## src/rtl/cache_refill_ctrl.sv

```systemverilog
// rtl/cache_refill_ctrl.sv - blocking-miss line writeback/refill controller
`ifndef CACHE_T
`define CACHE_T 20
`endif
`ifndef CACHE_S
`define CACHE_S 8
`endif
`ifndef CACHE_B
`define CACHE_B 4
`endif

module cache_refill_ctrl #(
    parameter int TAG_WIDTH    = `CACHE_T,
    parameter int SET_WIDTH    = `CACHE_S,
    parameter int OFFSET_WIDTH = `CACHE_B
) (
    input  logic                    clk,
    input  logic                    reset,
    input  logic                    req_valid,
    input  logic [31:0]             req_addr,
    input  logic                    hit,
    input  logic                    dirty,
    input  logic [TAG_WIDTH-1:0]    replace_tag,
    input  logic [31:0]             line_rdata,
    output logic                    req_ready,
    output logic                    lru_en,
    output logic [OFFSET_WIDTH-3:0] word_idx,
    output logic                    fill_wen,
    output logic [31:0]             fill_data,
    output logic                    tag_wen,
    output logic                    mem_req,
    output logic                    mem_wen,
    output logic [31:0]             mem_addr,
    output logic [31:0]             mem_wdata,
    input  logic                    mem_ready,
    input  logic [31:0]             mem_rdata
);
    localparam int IDX_W = OFFSET_WIDTH - 2;
    localparam logic [IDX_W-1:0] LAST_WORD = {IDX_W{1'b1}};

    localparam logic [1:0] IDLE      = 2'd0;
    localparam logic [1:0] WRITEBACK = 2'd1;
    localparam logic [1:0] REFILL    = 2'd2;
    localparam logic [1:0] COMMIT    = 2'd3;

    logic [1:0]           state;
    logic [IDX_W-1:0]     word_cnt;
    logic [TAG_WIDTH-1:0] tag_q;
    logic [TAG_WIDTH-1:0] victim_tag_q;
    logic [SET_WIDTH-1:0] set_q;

    // Byte offset is irrelevant: whole lines move.
    logic unused_offset;
    assign unused_offset = &{1'b0, req_addr[OFFSET_WIDTH-1:0]};

    always_ff @(posedge clk or negedge reset) begin
        if (!reset) begin
            state        <= IDLE;
            word_cnt     <= '0;
            tag_q        <= '0;
            victim_tag_q <= '0;
            set_q        <= '0;
        end else begin
            case (state)
                IDLE: begin
                    if (req_valid && !hit) begin
                        tag_q        <= req_addr[OFFSET_WIDTH+SET_WIDTH +: TAG_WIDTH];
                        set_q        <= req_addr[OFFSET_WIDTH +: SET_WIDTH];
                        victim_tag_q <= replace_tag;
                        word_cnt     <= '0;
                        state        <= dirty ? WRITEBACK : REFILL;
                    end
                end
                WRITEBACK: begin
                    if (mem_ready) begin
                        if (word_cnt == LAST_WORD) begin
                            word_cnt <= '0;
                            state    <= REFILL;
                        end else begin
                            word_cnt <= word_cnt + 1'b1;
                        end
                    end
                end
                REFILL: begin
                    if (mem_ready) begin
                        if (word_cnt == LAST_WORD) begin
                            word_cnt <= '0;
                            state    <= COMMIT;
                        end else begin
                            word_cnt <= word_cnt + 1'b1;
                        end
                    end
                end
                default: state <= IDLE;
            endcase
        end
    end

    // Outputs are gated by reset so asserting it silences everything at once.
    always_comb begin
        req_ready = 1'b0;
        lru_en    = 1'b0;
        fill_wen  = 1'b0;
        fill_data = '0;
        tag_wen   = 1'b0;
        mem_req   = 1'b0;
        mem_wen   = 1'b0;
        mem_addr  = '0;
        mem_wdata = '0;
        if (reset) begin
            case (state)
                IDLE: begin
                    req_ready = req_valid && hit;
                    lru_en    = req_valid && hit;
                end
                WRITEBACK: begin
                    mem_req   = 1'b1;
                    mem_wen   = 1'b1;
                    mem_addr  = {victim_tag_q, set_q, word_cnt, 2'b00};
                    mem_wdata = line_rdata;
                end
                REFILL: begin
                    mem_req   = 1'b1;
                    mem_addr  = {tag_q, set_q, word_cnt, 2'b00};
                    fill_wen  = mem_ready;
                    fill_data = mem_rdata;
                end
                default: tag_wen = 1'b1;
            endcase
        end
    end

    assign word_idx = reset ? word_cnt : '0;
endmodule
```

## config.mk

```make
export PLATFORM = asap7
export DESIGN_NAME = cache_refill_ctrl
export DESIGN_NICKNAME = d
export VERILOG_FILES = /design/src/rtl/cache_refill_ctrl.sv
export SDC_FILE = /design/constraint.sdc
export NUM_CORES = 1
export LEC_CHECK = 0
export BUFFER_PORTS_ARGS = -buffer_cell BUFx2_ASAP7_75t_R
export CAP_MARGIN = 5
export CORE_MARGIN = 1
export CORE_UTILIZATION = 46
export CORNER = TC
export DETAILED_ROUTE_END_ITERATION = 12
export GPL_TIMING_DRIVEN = 0
export PLACE_DENSITY = 0.83
export SLEW_MARGIN = 20
export SYNTH_ARGS = -nofsm -noshare
export SYNTH_HDL_FRONTEND = slang
export SYNTH_SLANG_ARGS = --single-unit
```

## constraint.sdc

```tcl
# times in ps, capacitances in fF
create_clock -name clk -period 260 [get_ports clk]
set_input_delay 26 -clock clk [delete_from_list [all_inputs] [get_ports clk]]
set_output_delay 26 -clock clk [all_outputs]
set_load 2 [all_outputs]
```

# Yosys cells after proc, flatten, opt, wreduce, memory -nomap -nowiden
# Index checks and enable logic that the tools add are counted.
[word_totals]
in_bits = 122
word_cells = 53
regBits = 52
out_inout_bits = 104
[op_classes]
reduce_logical = 10
addsub = 1
n_eq_ne = 9
n_mux = 28
[ops]
columns = ["cell", "n"]
rows = [
  ["two-way mux 32 bit", 5],
  ["one-hot mux 32 bit (2 select lines)", 1],
  ["two-way mux 2 bit", 10],
  ["two-way mux 1 bit", 10],
  ["inequality test 2 bit, second input constant", 5],
  ["one-hot mux 2 bit (3 select lines)", 1],
  ["AND reduction 5 bit", 1],
  ["equality test 2 bit, second input constant", 2],
  ["one-hot mux 2 bit (2 select lines)", 1],
  ["AND reduction 3 bit", 1],
  ["OR reduction 3 bit", 1],
  ["adder 2 x 1 -> 2 bit, second input constant", 1],
  ["equality test 2 x 1 -> 1 bit, second input constant", 1],
  ["logical AND 1 bit", 2],
  ["logical NOT 2 bit", 1],
  ["inequality test 2 x 1 -> 1 bit, second input constant", 1],
  ["AND reduction 2 bit", 1],
  ["nonzero test 2 bit", 1],
  ["OR reduction 2 bit", 1],
  ["logical NOT 1 bit", 1],
]

# Depth between registers and ports, before layout
# Gate-level depths: netlist of the first run.
[depth]
word_depth = 4
ltp_mapped = 6

# Worst setup path after synthesis of the first run
# OpenSTA, ideal clock, no wires.
[synth_path]
kind = "register to output"
from = "register state[0]"
to = "output port req_ready"
path_stages_with_launch = 6
required_ps = 234.0
arrival_time_ps = 202.9
n_path_buf = 3
slack_ps = 31.1
path_cell_list = "DFFASRHQNx1 -> BUFx6f -> AND2x2 -> BUFx2 -> AND4x1 -> BUFx2"
[synth_via]
elab_chain_len = 3
[synth_rtl]
columns = ["element", "line_no", "rtl"]
rows = [
  ["start, declared", "46", "logic [1:0] state;"],
  ["start signal, assigned", "71", "state <= dirty ? WRITEBACK : REFILL;"],
  ["logical NOT 2 bit", "n/a", ""],
  ["two-way mux 1 bit (2 in a row)", "n/a", ""],
  ["end, declared", "25", "output logic req_ready,"],
]
# Every way passes these cells.

# Worst setup path after layout of the first run
[layout_path]
from = "register state[1]"
to = "output port mem_addr[21]"
[layout_via]
elab_chain_len = 3
[layout_rtl]
columns = ["element", "line_no", "rtl"]
rows = [
  ["equality test 2 bit / equality test 2 x 1 -> 1 bit (equally long branches)", "111", "case (state)"],
  ["one-hot mux 32 bit (2 select lines) (*)", "111", ""],
  ["two-way mux 32 bit (*)", "110", "if (reset) begin"],
  ["end, declared", "33", "output logic [31:0] mem_addr,"],
]
# Mark *: on every way between the ends. The rest lies on a longest branch, timed or not.

==> results of run 1 <==
cell usage after synthesis:
| cell | number | area share [%] |
|---|---|---|
| AND4x1_ASAP7_75t_R | 49 | 11 |
| DFFASRHQNx1_ASAP7_75t_R | 52 | 42 |
| OA211x2_ASAP7_75t_R | 1 | 0.25 |
| AO31x2_ASAP7_75t_R | 1 | 0.49 |
| BUFx2_ASAP7_75t_R | 24 | 3.7 |
| INVx1_ASAP7_75t_R | 56 | 5.2 |
| TIEHIx1_ASAP7_75t_R | 1 | 0.093 |
| AOI22x1_ASAP7_75t_R | 1 | 0.31 |
| AO22x1_ASAP7_75t_R | 3 | 0.84 |
| BUFx6f_ASAP7_75t_R | 3 | 0.93 |
| AND3x1_ASAP7_75t_R | 15 | 2.8 |
| NOR2x1_ASAP7_75t_R | 1 | 0.19 |
| BUFx3_ASAP7_75t_R | 10 | 1.9 |
| BUFx12f_ASAP7_75t_R | 1 | 0.56 |
| TIELOx1_ASAP7_75t_R | 1 | 0.093 |
| AND2x2_ASAP7_75t_R | 68 | 13 |
| BUFx4f_ASAP7_75t_R | 1 | 0.25 |
| OAI21x1_ASAP7_75t_R | 1 | 0.25 |
| XOR2x2_ASAP7_75t_R | 1 | 0.34 |
| AO22x2_ASAP7_75t_R | 17 | 5.3 |
| OR3x1_ASAP7_75t_R | 3 | 0.56 |
| AO21x1_ASAP7_75t_R | 39 | 7.2 |
| NAND2x1_ASAP7_75t_R | 2 | 0.37 |
| XNOR2x2_ASAP7_75t_R | 1 | 0.34 |
| AO32x1_ASAP7_75t_R | 1 | 0.25 |
| AO21x2_ASAP7_75t_R | 10 | 2.2 |
| OR4x1_ASAP7_75t_R | 3 | 0.65 |
kinds of logic after synthesis:
| kind of cell | Yosys count |
|---|---|
| other cells | 2 |
| simple gates | 141 |
| buf+inv | 95 |
| xor+xnor | 2 |
| compound gates | 74 |
| flops | 52 |
per-stage QoR:
step	std cells	hold slack, ps
detailed placement	711	55.6
global placement	711	55.0
global route	791	3.83
CTS	785	0.676
finish	791	5.28
floorplan	418	4.84
registers in the layout, summed over array words and instances, names as in the netlist:
signal	count
set_q	8
state	2
tag_q	20
victim_tag_q	20
word_cnt	2
what timing repair did:
action	in CTS	in global routing
setup buffers	10	4
cloned	7	1
setup endpoints to repair	102	147
gates resized for setup	124	73
hold buffers	51	1
pin swaps	9	8
endpoints found under the hold margin	101	2
layer usage:
layer	wire, um	global-route usage (%)	up-vias	part of all wire, %
M7	0	0	-	0
M6	0	0	0	0
M5	114	5.70	0	6.8
M4	222	3.20	143	13
M3	816	24.9	500	49
M2	529	27.5	2585	31
M1	-	-	1870	-
worst min-delay path: stages:
cell and delay (ps):
BUFx2_ASAP7_75t_R 23, AND4x1_ASAP7_75t_R 20, AO21x1_ASAP7_75t_R 17
layout make-up:
cell class,instances,area share (%)
Timing Repair Buffer,292,31.3
Clock buffer,7,0.889
Inverter,56,3.14
Multi-Input combinational cell,218,28.3
Sequential cell,52,24.5
Buffer,38,6.19
Tap cell,74,2.68
Tie cell,54,2.94
how the worst min path moves through the flow:
stage,from,to,slack (ps)
finish,req_valid,set_q[2],5
global route,req_valid,set_q[2],4
CTS,mem_ready,word_cnt[0],0.7
detailed placement,dirty,state[1],56
global placement,dirty,state[1],55
floorplan,reset,set_q[0],5
cells in the final DEF (no fill, tap or decap), types with 10 or more instances in the layout:
master / instances
INVx1_ASAP7_75t_R: 54
BUFx6f_ASAP7_75t_R: 51
AO21x1_ASAP7_75t_R: 39
TIEHIx1_ASAP7_75t_R: 52
AND4x1_ASAP7_75t_R: 49
BUFx3_ASAP7_75t_R: 47
DFFASRHQNx1_ASAP7_75t_R: 52
AND3x1_ASAP7_75t_R: 13
AO21x2_ASAP7_75t_R: 10
BUFx2_ASAP7_75t_R: 225
AND2x4_ASAP7_75t_R: 14
AO22x2_ASAP7_75t_R: 20
AND2x2_ASAP7_75t_R: 54
where the power goes:
group / internal (mW) / switching (mW)
combinational: 0.551 / 0.452
clock: 0.0455 / 0.0705
sequential: 0.387 / 0.0375
==> flow_results.org, run 1 <==
** Setup path
- Among the stages of the critical path, the cell type that occurs most often is BUFx6f_ASAP7_75t_R.
- The critical path runs through a total of 6 cells.
- In this run the worst setup path begins at state[1].
- Of all nets on the critical path, the largest fanout is 6.
- Ordered list of cells on the worst path :: BUFx6f > AND3x4 > BUFx12f > BUFx6f > AO22x2 > BUFx2
- Data arrives at the worst endpoint at 274 ps.
- For the worst setup path, the data required time is around 230 ps.
- Buffers and inverters on the worst path :: 4
- Category of the worst setup path launch point :: register
- The most critical setup path has its endpoint at mem_addr[21].
- Across all register-to-register paths, the minimum setup slack is between 4 and 5 ps.
- Measured in cells, the most critical reg-to-reg path has a length of 7.
- Critical register-to-register path startpoint :: state[1]
- Crit. End Element :: output port
- On the critical path the largest part of the delay comes from buffers and inverters.
- Startpoint-to-endpoint class of the critical path :: reg -> out
- Critical register-to-register path endpoint :: set_q[4]
- The slowest stage of the critical path belongs to the cell DFFASRHQNx1_ASAP7_75t_R.
- Largest stage delay, worst path :: 69 ps

** GRT
- Overflow after GRT :: 0
- Maximum number of pins on one net before global-route repair :: 53
- Global-route usage over all layers :: 12.5%
- Vias in the first global route :: 4779
- The first global-routing pass estimated 2390 um of wire.

** Clocking
- After clock tree synthesis, the clock-pin slew on the worst setup and hold paths is 43 ps.
- TritonCTS buffer count :: 5
- TritonCTS built the clock tree.
- Buffers from clock root to sink, at most :: 2
- H-tree Lvls :: 2
- Clock root buffer master :: BUFx2_ASAP7_75t_R
- CTS Sinks :: 52
- For the worst-skew pair, the clock arrives at the later sink with an insertion delay of slightly below 60 ps.

** Floorplanning
- Boundary pin count :: approximately 230
- Core Box Area :: around 100 um^2
- In this run the horizontal extent of the chip is 12.1 um.
- The die covers between 100 and 150 um^2.
- Die H :: between 10 and 15 um
- Starting Density :: 47.0%
- Site row count :: 37

** Hold path
- Counting instances, the worst hold path has a depth of 3.
- The min-delay analysis places its worst path in the category in -> reg.

** Timing
- Worst clock skew :: ~5.8 ps
- Unrepaired setup endpoints after global routing :: yes
- Setup violations remaining at the end of the flow were counted as 99.
- Actual transition at the worst max-transition pin :: 234 ps
- The routed design could run at a clock period as short as ~300 ps.
- In this run the tightest slew margin relative to its limit is 27.0%.
- For this run, the top clock speed supported by timing is roughly 3300 MHz.
- For the final routed database, the setup TNS stands at -3352 ps.
- Final Slew Violations :: 0
- Setup slack after layout :: -40.4 ps
- The worst path uses 116% of the clock period.
- Hold violation count in the final report :: 0

** Power and ir drop
- Power per unit of standard cell area :: 19200 nW/um^2
- The design draws ~1.5 mW.
- Largest voltage drop on the vdd net :: between 7000 and 8000 uV
- Leakage Power :: about 80 nW

** Drt
- After detailed routing, the total wire length is 1680 um.
- DR WL/cell :: about 2.1 um
- In the routed design, unresolved DRC markers number 0.
- After the first detailed-routing iteration, the DRC count stood at 80.
- The first detailed-routing pass ran for 4 iterations.
- Across all layers, the routed design uses about 5100 vias.
- Once detail routing completed, the nets flagged for antenna violations numbered 0.
- Routed via count divided by cell count :: about 6.4

** Logic synthesis
- Mean instance size in the synthesized netlist :: ~0.13 um^2
- In this run, distinct cell masters in the synthesized netlist total 27.
- XOR/XNOR share of the synthesized area :: 0.680%
- After synthesis, flip-flops and latches occupy between 40% and 50% of the total area.
- Area share of and/or/nand/nor cells after synthesis :: about 28%
- Compound-gate portion of the synthesized area :: around 17%
- Synthesized instance count :: about 370
- After synthesis the cells add up to approximately 47 um^2.
- Largest family of logic cells by synthesized area :: simple AND/OR/NAND/NOR gates
- Synth warnings :: 1
- Summing the areas of all fa, ha and maj instances in the mapped netlist gives 0% of the synthesized area.
- After synthesis the netlist holds a flip-flop and latch count of between 50 and 60.

** Finish
- Total Nets Final :: 839
- Layout Utilization :: roughly 80%
- In the final layout, the multi-input gates occupy approximately 23 um^2.
- Number of filler instances in the final layout :: 419
- In the final layout, flip-flops and latches occupy 19.7 um^2.
- 0 antenna diodes ended up in the layout.
- Area grow syn2layout :: 70.5%
- Design Area, Final :: around 80 um^2
- Fraction of layout instances using a drive strength above 1 :: roughly 62%

** Run status
- The final reports fail on negative setup slack.
- Result of the run :: finished with violations

** Flow run
- Number of violations of the max-capacitance limit :: 0

** Placed design
- Post-detailed-placement cell area :: a little under 70 um^2
- Total half-perimeter wirelength after legalization and detailed placement :: about 1100 um
- Number of port buffers :: 219
- Worst slack, placed :: -107 ps
- The congestion estimate from routability-driven global placement came to 0.552.
Power figures use the tool's default switching activity.
==> run 2: changes to the inputs <==
Settings changed: SKIP_LAST_GASP set to 1.
==> run 2 against run 1 <==
Net effect: the flow still finishes with violations (negative setup slack); global-route usage hardly changed; die area stayed put; sequential power hardly changed; via count is 1.6% lower; cell area is 2.0% lower; clock-buffer cell count stayed put; sequential share of layout area is 0.49 points higher; non-clock buffer count stayed put; highest routed layer unchanged.
==> flow_results.org, run 2 (synthesis results as in run 1) <==
** Setup path
- The cell class contributing the biggest share of worst-path delay is buffers and inverters (unchanged).
- The data arrival time of the critical path is 272 ps (was 274 ps).
- The cell count along the critical path was 6 (unchanged).
- Startpoint-to-endpoint class of the critical path :: reg -> out (unchanged)
- The number of cell instances on the worst register-to-register path is 7 (unchanged).
- The top fanout value on the critical path is 6 (unchanged).
- The kind of capture point of the worst setup path is an output port (unchanged).
- Category of the worst setup path launch point :: register (unchanged)
- Buffers and inverters on the worst path :: 4 (unchanged)
- Slowest cell on crit path :: DFFASRHQNx1_ASAP7_75t_R (unchanged)
- The data required time at the worst endpoint was 234 ps (about the same).
- The worst stage delay on the critical path came to 70 ps (was 69 ps).
- The most numerous cell on the critical path was BUFx6f_ASAP7_75t_R (unchanged).
- Ordered list of cells on the worst path :: BUFx6f > AND3x4 > BUFx12f > BUFx6f > AO22x2 > BUFx6f (was BUFx6f > AND3x4 > BUFx12f > BUFx6f > AO22x2 > BUFx2)

** GRT
- Maximum number of pins on one net before global-route repair :: 53 (unchanged)
- The number of global-route vias before repair is 4733 (was 4779).
- The first-pass GRT wire length came to 2380 um (was 2390 um).
- The global-route usage over all layers was 12.4% (was 12.5%).
- Overflow after GRT :: 0 (unchanged)

** Run status
- Result of the run: finished with violations (unchanged).
- Violations in the final reports: negative setup slack (unchanged).

** Finish
- Most frequent cells in the layout :: BUFx2_ASAP7_75t_R, AND2x2_ASAP7_75t_R, INVx1_ASAP7_75t_R (unchanged)
- The utilization of the core after routing is 78.5% (was 80.1%).
- Fraction of layout instances using a drive strength above 1 :: 62.1% (unchanged)
- The area growth from synthesis to final layout came to 67.2% (was 70.5%).
- Largest registers ranked by flip-flop count: tag_q x20, victim_tag_q x20, set_q x8 (unchanged).
- Total Nets Final :: 839 (unchanged)
- Most common cell after layout, fill and taps aside :: BUFx2_ASAP7_75t_R (unchanged)
- Antenna cell count :: 0 (unchanged)

** Clocking
- CTS Sinks :: 52 (unchanged)
- Clock root buffer master :: BUFx2_ASAP7_75t_R (unchanged)
- The number of buffers created by CTS was 5 (unchanged).
- Clock transition at path regs :: 42 ps (was 43 ps)
- The H-tree depth is 2 (unchanged).
- The clock tree from TritonCTS is done (unchanged).
- The source-to-sink clock delay at the later pin of the worst-skew pair is 56 ps (was 58 ps).
- The buffer levels on the longest clock path came to 2 (unchanged).

** Power and ir drop
- Share of power burned in combinational logic :: 64.4% (was 65.0%)
- The worst ir drop on vdd was 7820 uV (was 7090 uV).
- Clock power frac :: 7.6% (was 7.5%)
- The net load switching power was 0.550 mW (was 0.560 mW).
- Seq pwr share :: 28.0% (was 27.5%)
- Leakage Power :: 77.0 nW (was 81.8 nW)
- Net Sw Frac :: 36.2% (was 36.3%)
- The power density normalized to cell area is 19300 nW/um^2 (was 19200 nW/um^2).
- The internal power is 0.968 mW (was 0.984 mW).

** Hold path
- The worst min-delay path category was in -> reg (unchanged).
- The number of instances on the worst hold path came to 3 (unchanged).

** Drt
- Routed via count divided by cell count :: 6.34 (was 6.45)
- DR WL/cell :: 2.02 um (was 2.13 um)
- The number of routed nets with antenna violations was 0 (unchanged).
- The initial detailed-routing violation count is 97 (was 80).
- The routed wire length is 1600 um (was 1680 um).
- Post-route DRC violation count :: 0 (unchanged)
- Via Count :: 5018 (was 5098)
- The total iterations of the first detailed-routing run was 4 (unchanged).

** Floorplanning
- Die H :: 12.1 um (unchanged)
- The area of the placeable core is 100 um^2 (unchanged).
- The initial core utilization was 47.0% (unchanged).
- The number of placement rows is 37 (unchanged).
- Boundary pin count :: 226 (unchanged)
- Chip Width :: 12.1 um (unchanged)
- The floorplan die area came to 147 um^2 (unchanged).

** Timing
- Aggregate negative setup slack :: -3199 ps (was -3352 ps)
- The final clock period utilization by the worst path was 115% (was 116%).
- Final Slew Violations :: 0 (unchanged)
- The fmax is 3360 MHz (was 3330 MHz).
- The worst-case clock skew is 5.24 ps (was 5.79 ps).
- The slew at the pin closest to its max-slew limit is 252 ps (was 234 ps).
- Unrepaired setup endpoints after global routing: yes (unchanged).
- The tightest slew margin relative to the limit is 21.2% (was 27.0%).
- The shortest period the worst path allows is 298 ps (was 300 ps).
- Setup slack after layout :: -37.7 ps (was -40.4 ps)
- Worst hold slack :: 7.43 ps (was 5.28 ps)
- The total of endpoints with negative setup slack in the final report is 99 (unchanged).
- The number of hold-slack violations in the final timing report came to 0 (unchanged).

** Flow run
- The number of max-cap violations is 0 (unchanged).

** Placed design
- The detailed placer's ending HPWL was 1130 um (unchanged).
- Gp weighted congestion :: 0.552 (unchanged)
- The number of buffers added on ports is 219 (unchanged).
run 2: metal layers:
layer | routed length, um | part of all wire [%] | GRT usage (%)
M7 | 0 | 0 | 0
M6 | 0 | 0 | 0
M5 | 125 | 7.8 | 5.64
M4 | 200 | 13 | 2.96
M3 | 753 | 47 | 24.8
M2 | 517 | 32 | 27.7
run 2: worst min-delay path: stages:
cell and delay (ps):
BUFx2_ASAP7_75t_R 23, AND4x1_ASAP7_75t_R 20, AO21x1_ASAP7_75t_R 17
run 2: final cells by class:
| type | count | area (um^2) |
|---|---|---|
| Timing Repair Buffer | 292 | 24.2 |
| Multi-Input combinational cell | 218 | 22.4 |
| Fill cell | 460 | 21.5 |
| Sequential cell | 52 | 19.7 |
| Buffer | 38 | 4.77 |
| Inverter | 56 | 2.52 |
| Tie cell | 54 | 2.36 |
| Tap cell | 74 | 2.16 |
| Clock buffer | 7 | 0.714 |
run 2: power groups by stage:
stage | clock network, mW | registers (mW) | logic, mW
after CTS | 0.115 | 0.427 | 0.899
after global routing | 0.122 | 0.430 | 1.01
final | 0.116 | 0.425 | 0.978
after global placement | 0 | 0.434 | 0.723
after detailed placement | 0 | 0.436 | 0.733
after floorplan | 0 | 0.431 | 0.540
run 2: through the flow:
step           cells  total power, mW  area [um^2]  setup slack (ps)
3_5_place_dp     711             1.17         67.5              -107
2_1_floorplan    418            0.971         49.4              31.1
6_report         791             1.52         78.8             -37.7
5_1_grt          791             1.57         78.8             -47.0
3_3_place_gp     711             1.16         67.5              -104
4_1_cts          785             1.44         76.6             -36.3
run 2: worst paths after layout:
path	to	slack (ps)	startpoint
max	mem_addr[22]	-38	state[1]
min	set_q[2]	7	req_valid
max reg2reg	victim_tag_q[17]	3	state[0]
min reg2reg	victim_tag_q[2]	67	victim_tag_q[2]
max in group asynchronous	victim_tag_q[18]	181	reset
min in group asynchronous	tag_q[9]	12	reset
run 2: repair_timing:
item	CTS	global route
pin swaps	9	7
gates cloned	7	1
hold buffers	51	1
setup buffers	10	4
resized for setup	107	48
endpoints found under the hold margin	101	2
setup endpoints to repair	102	147
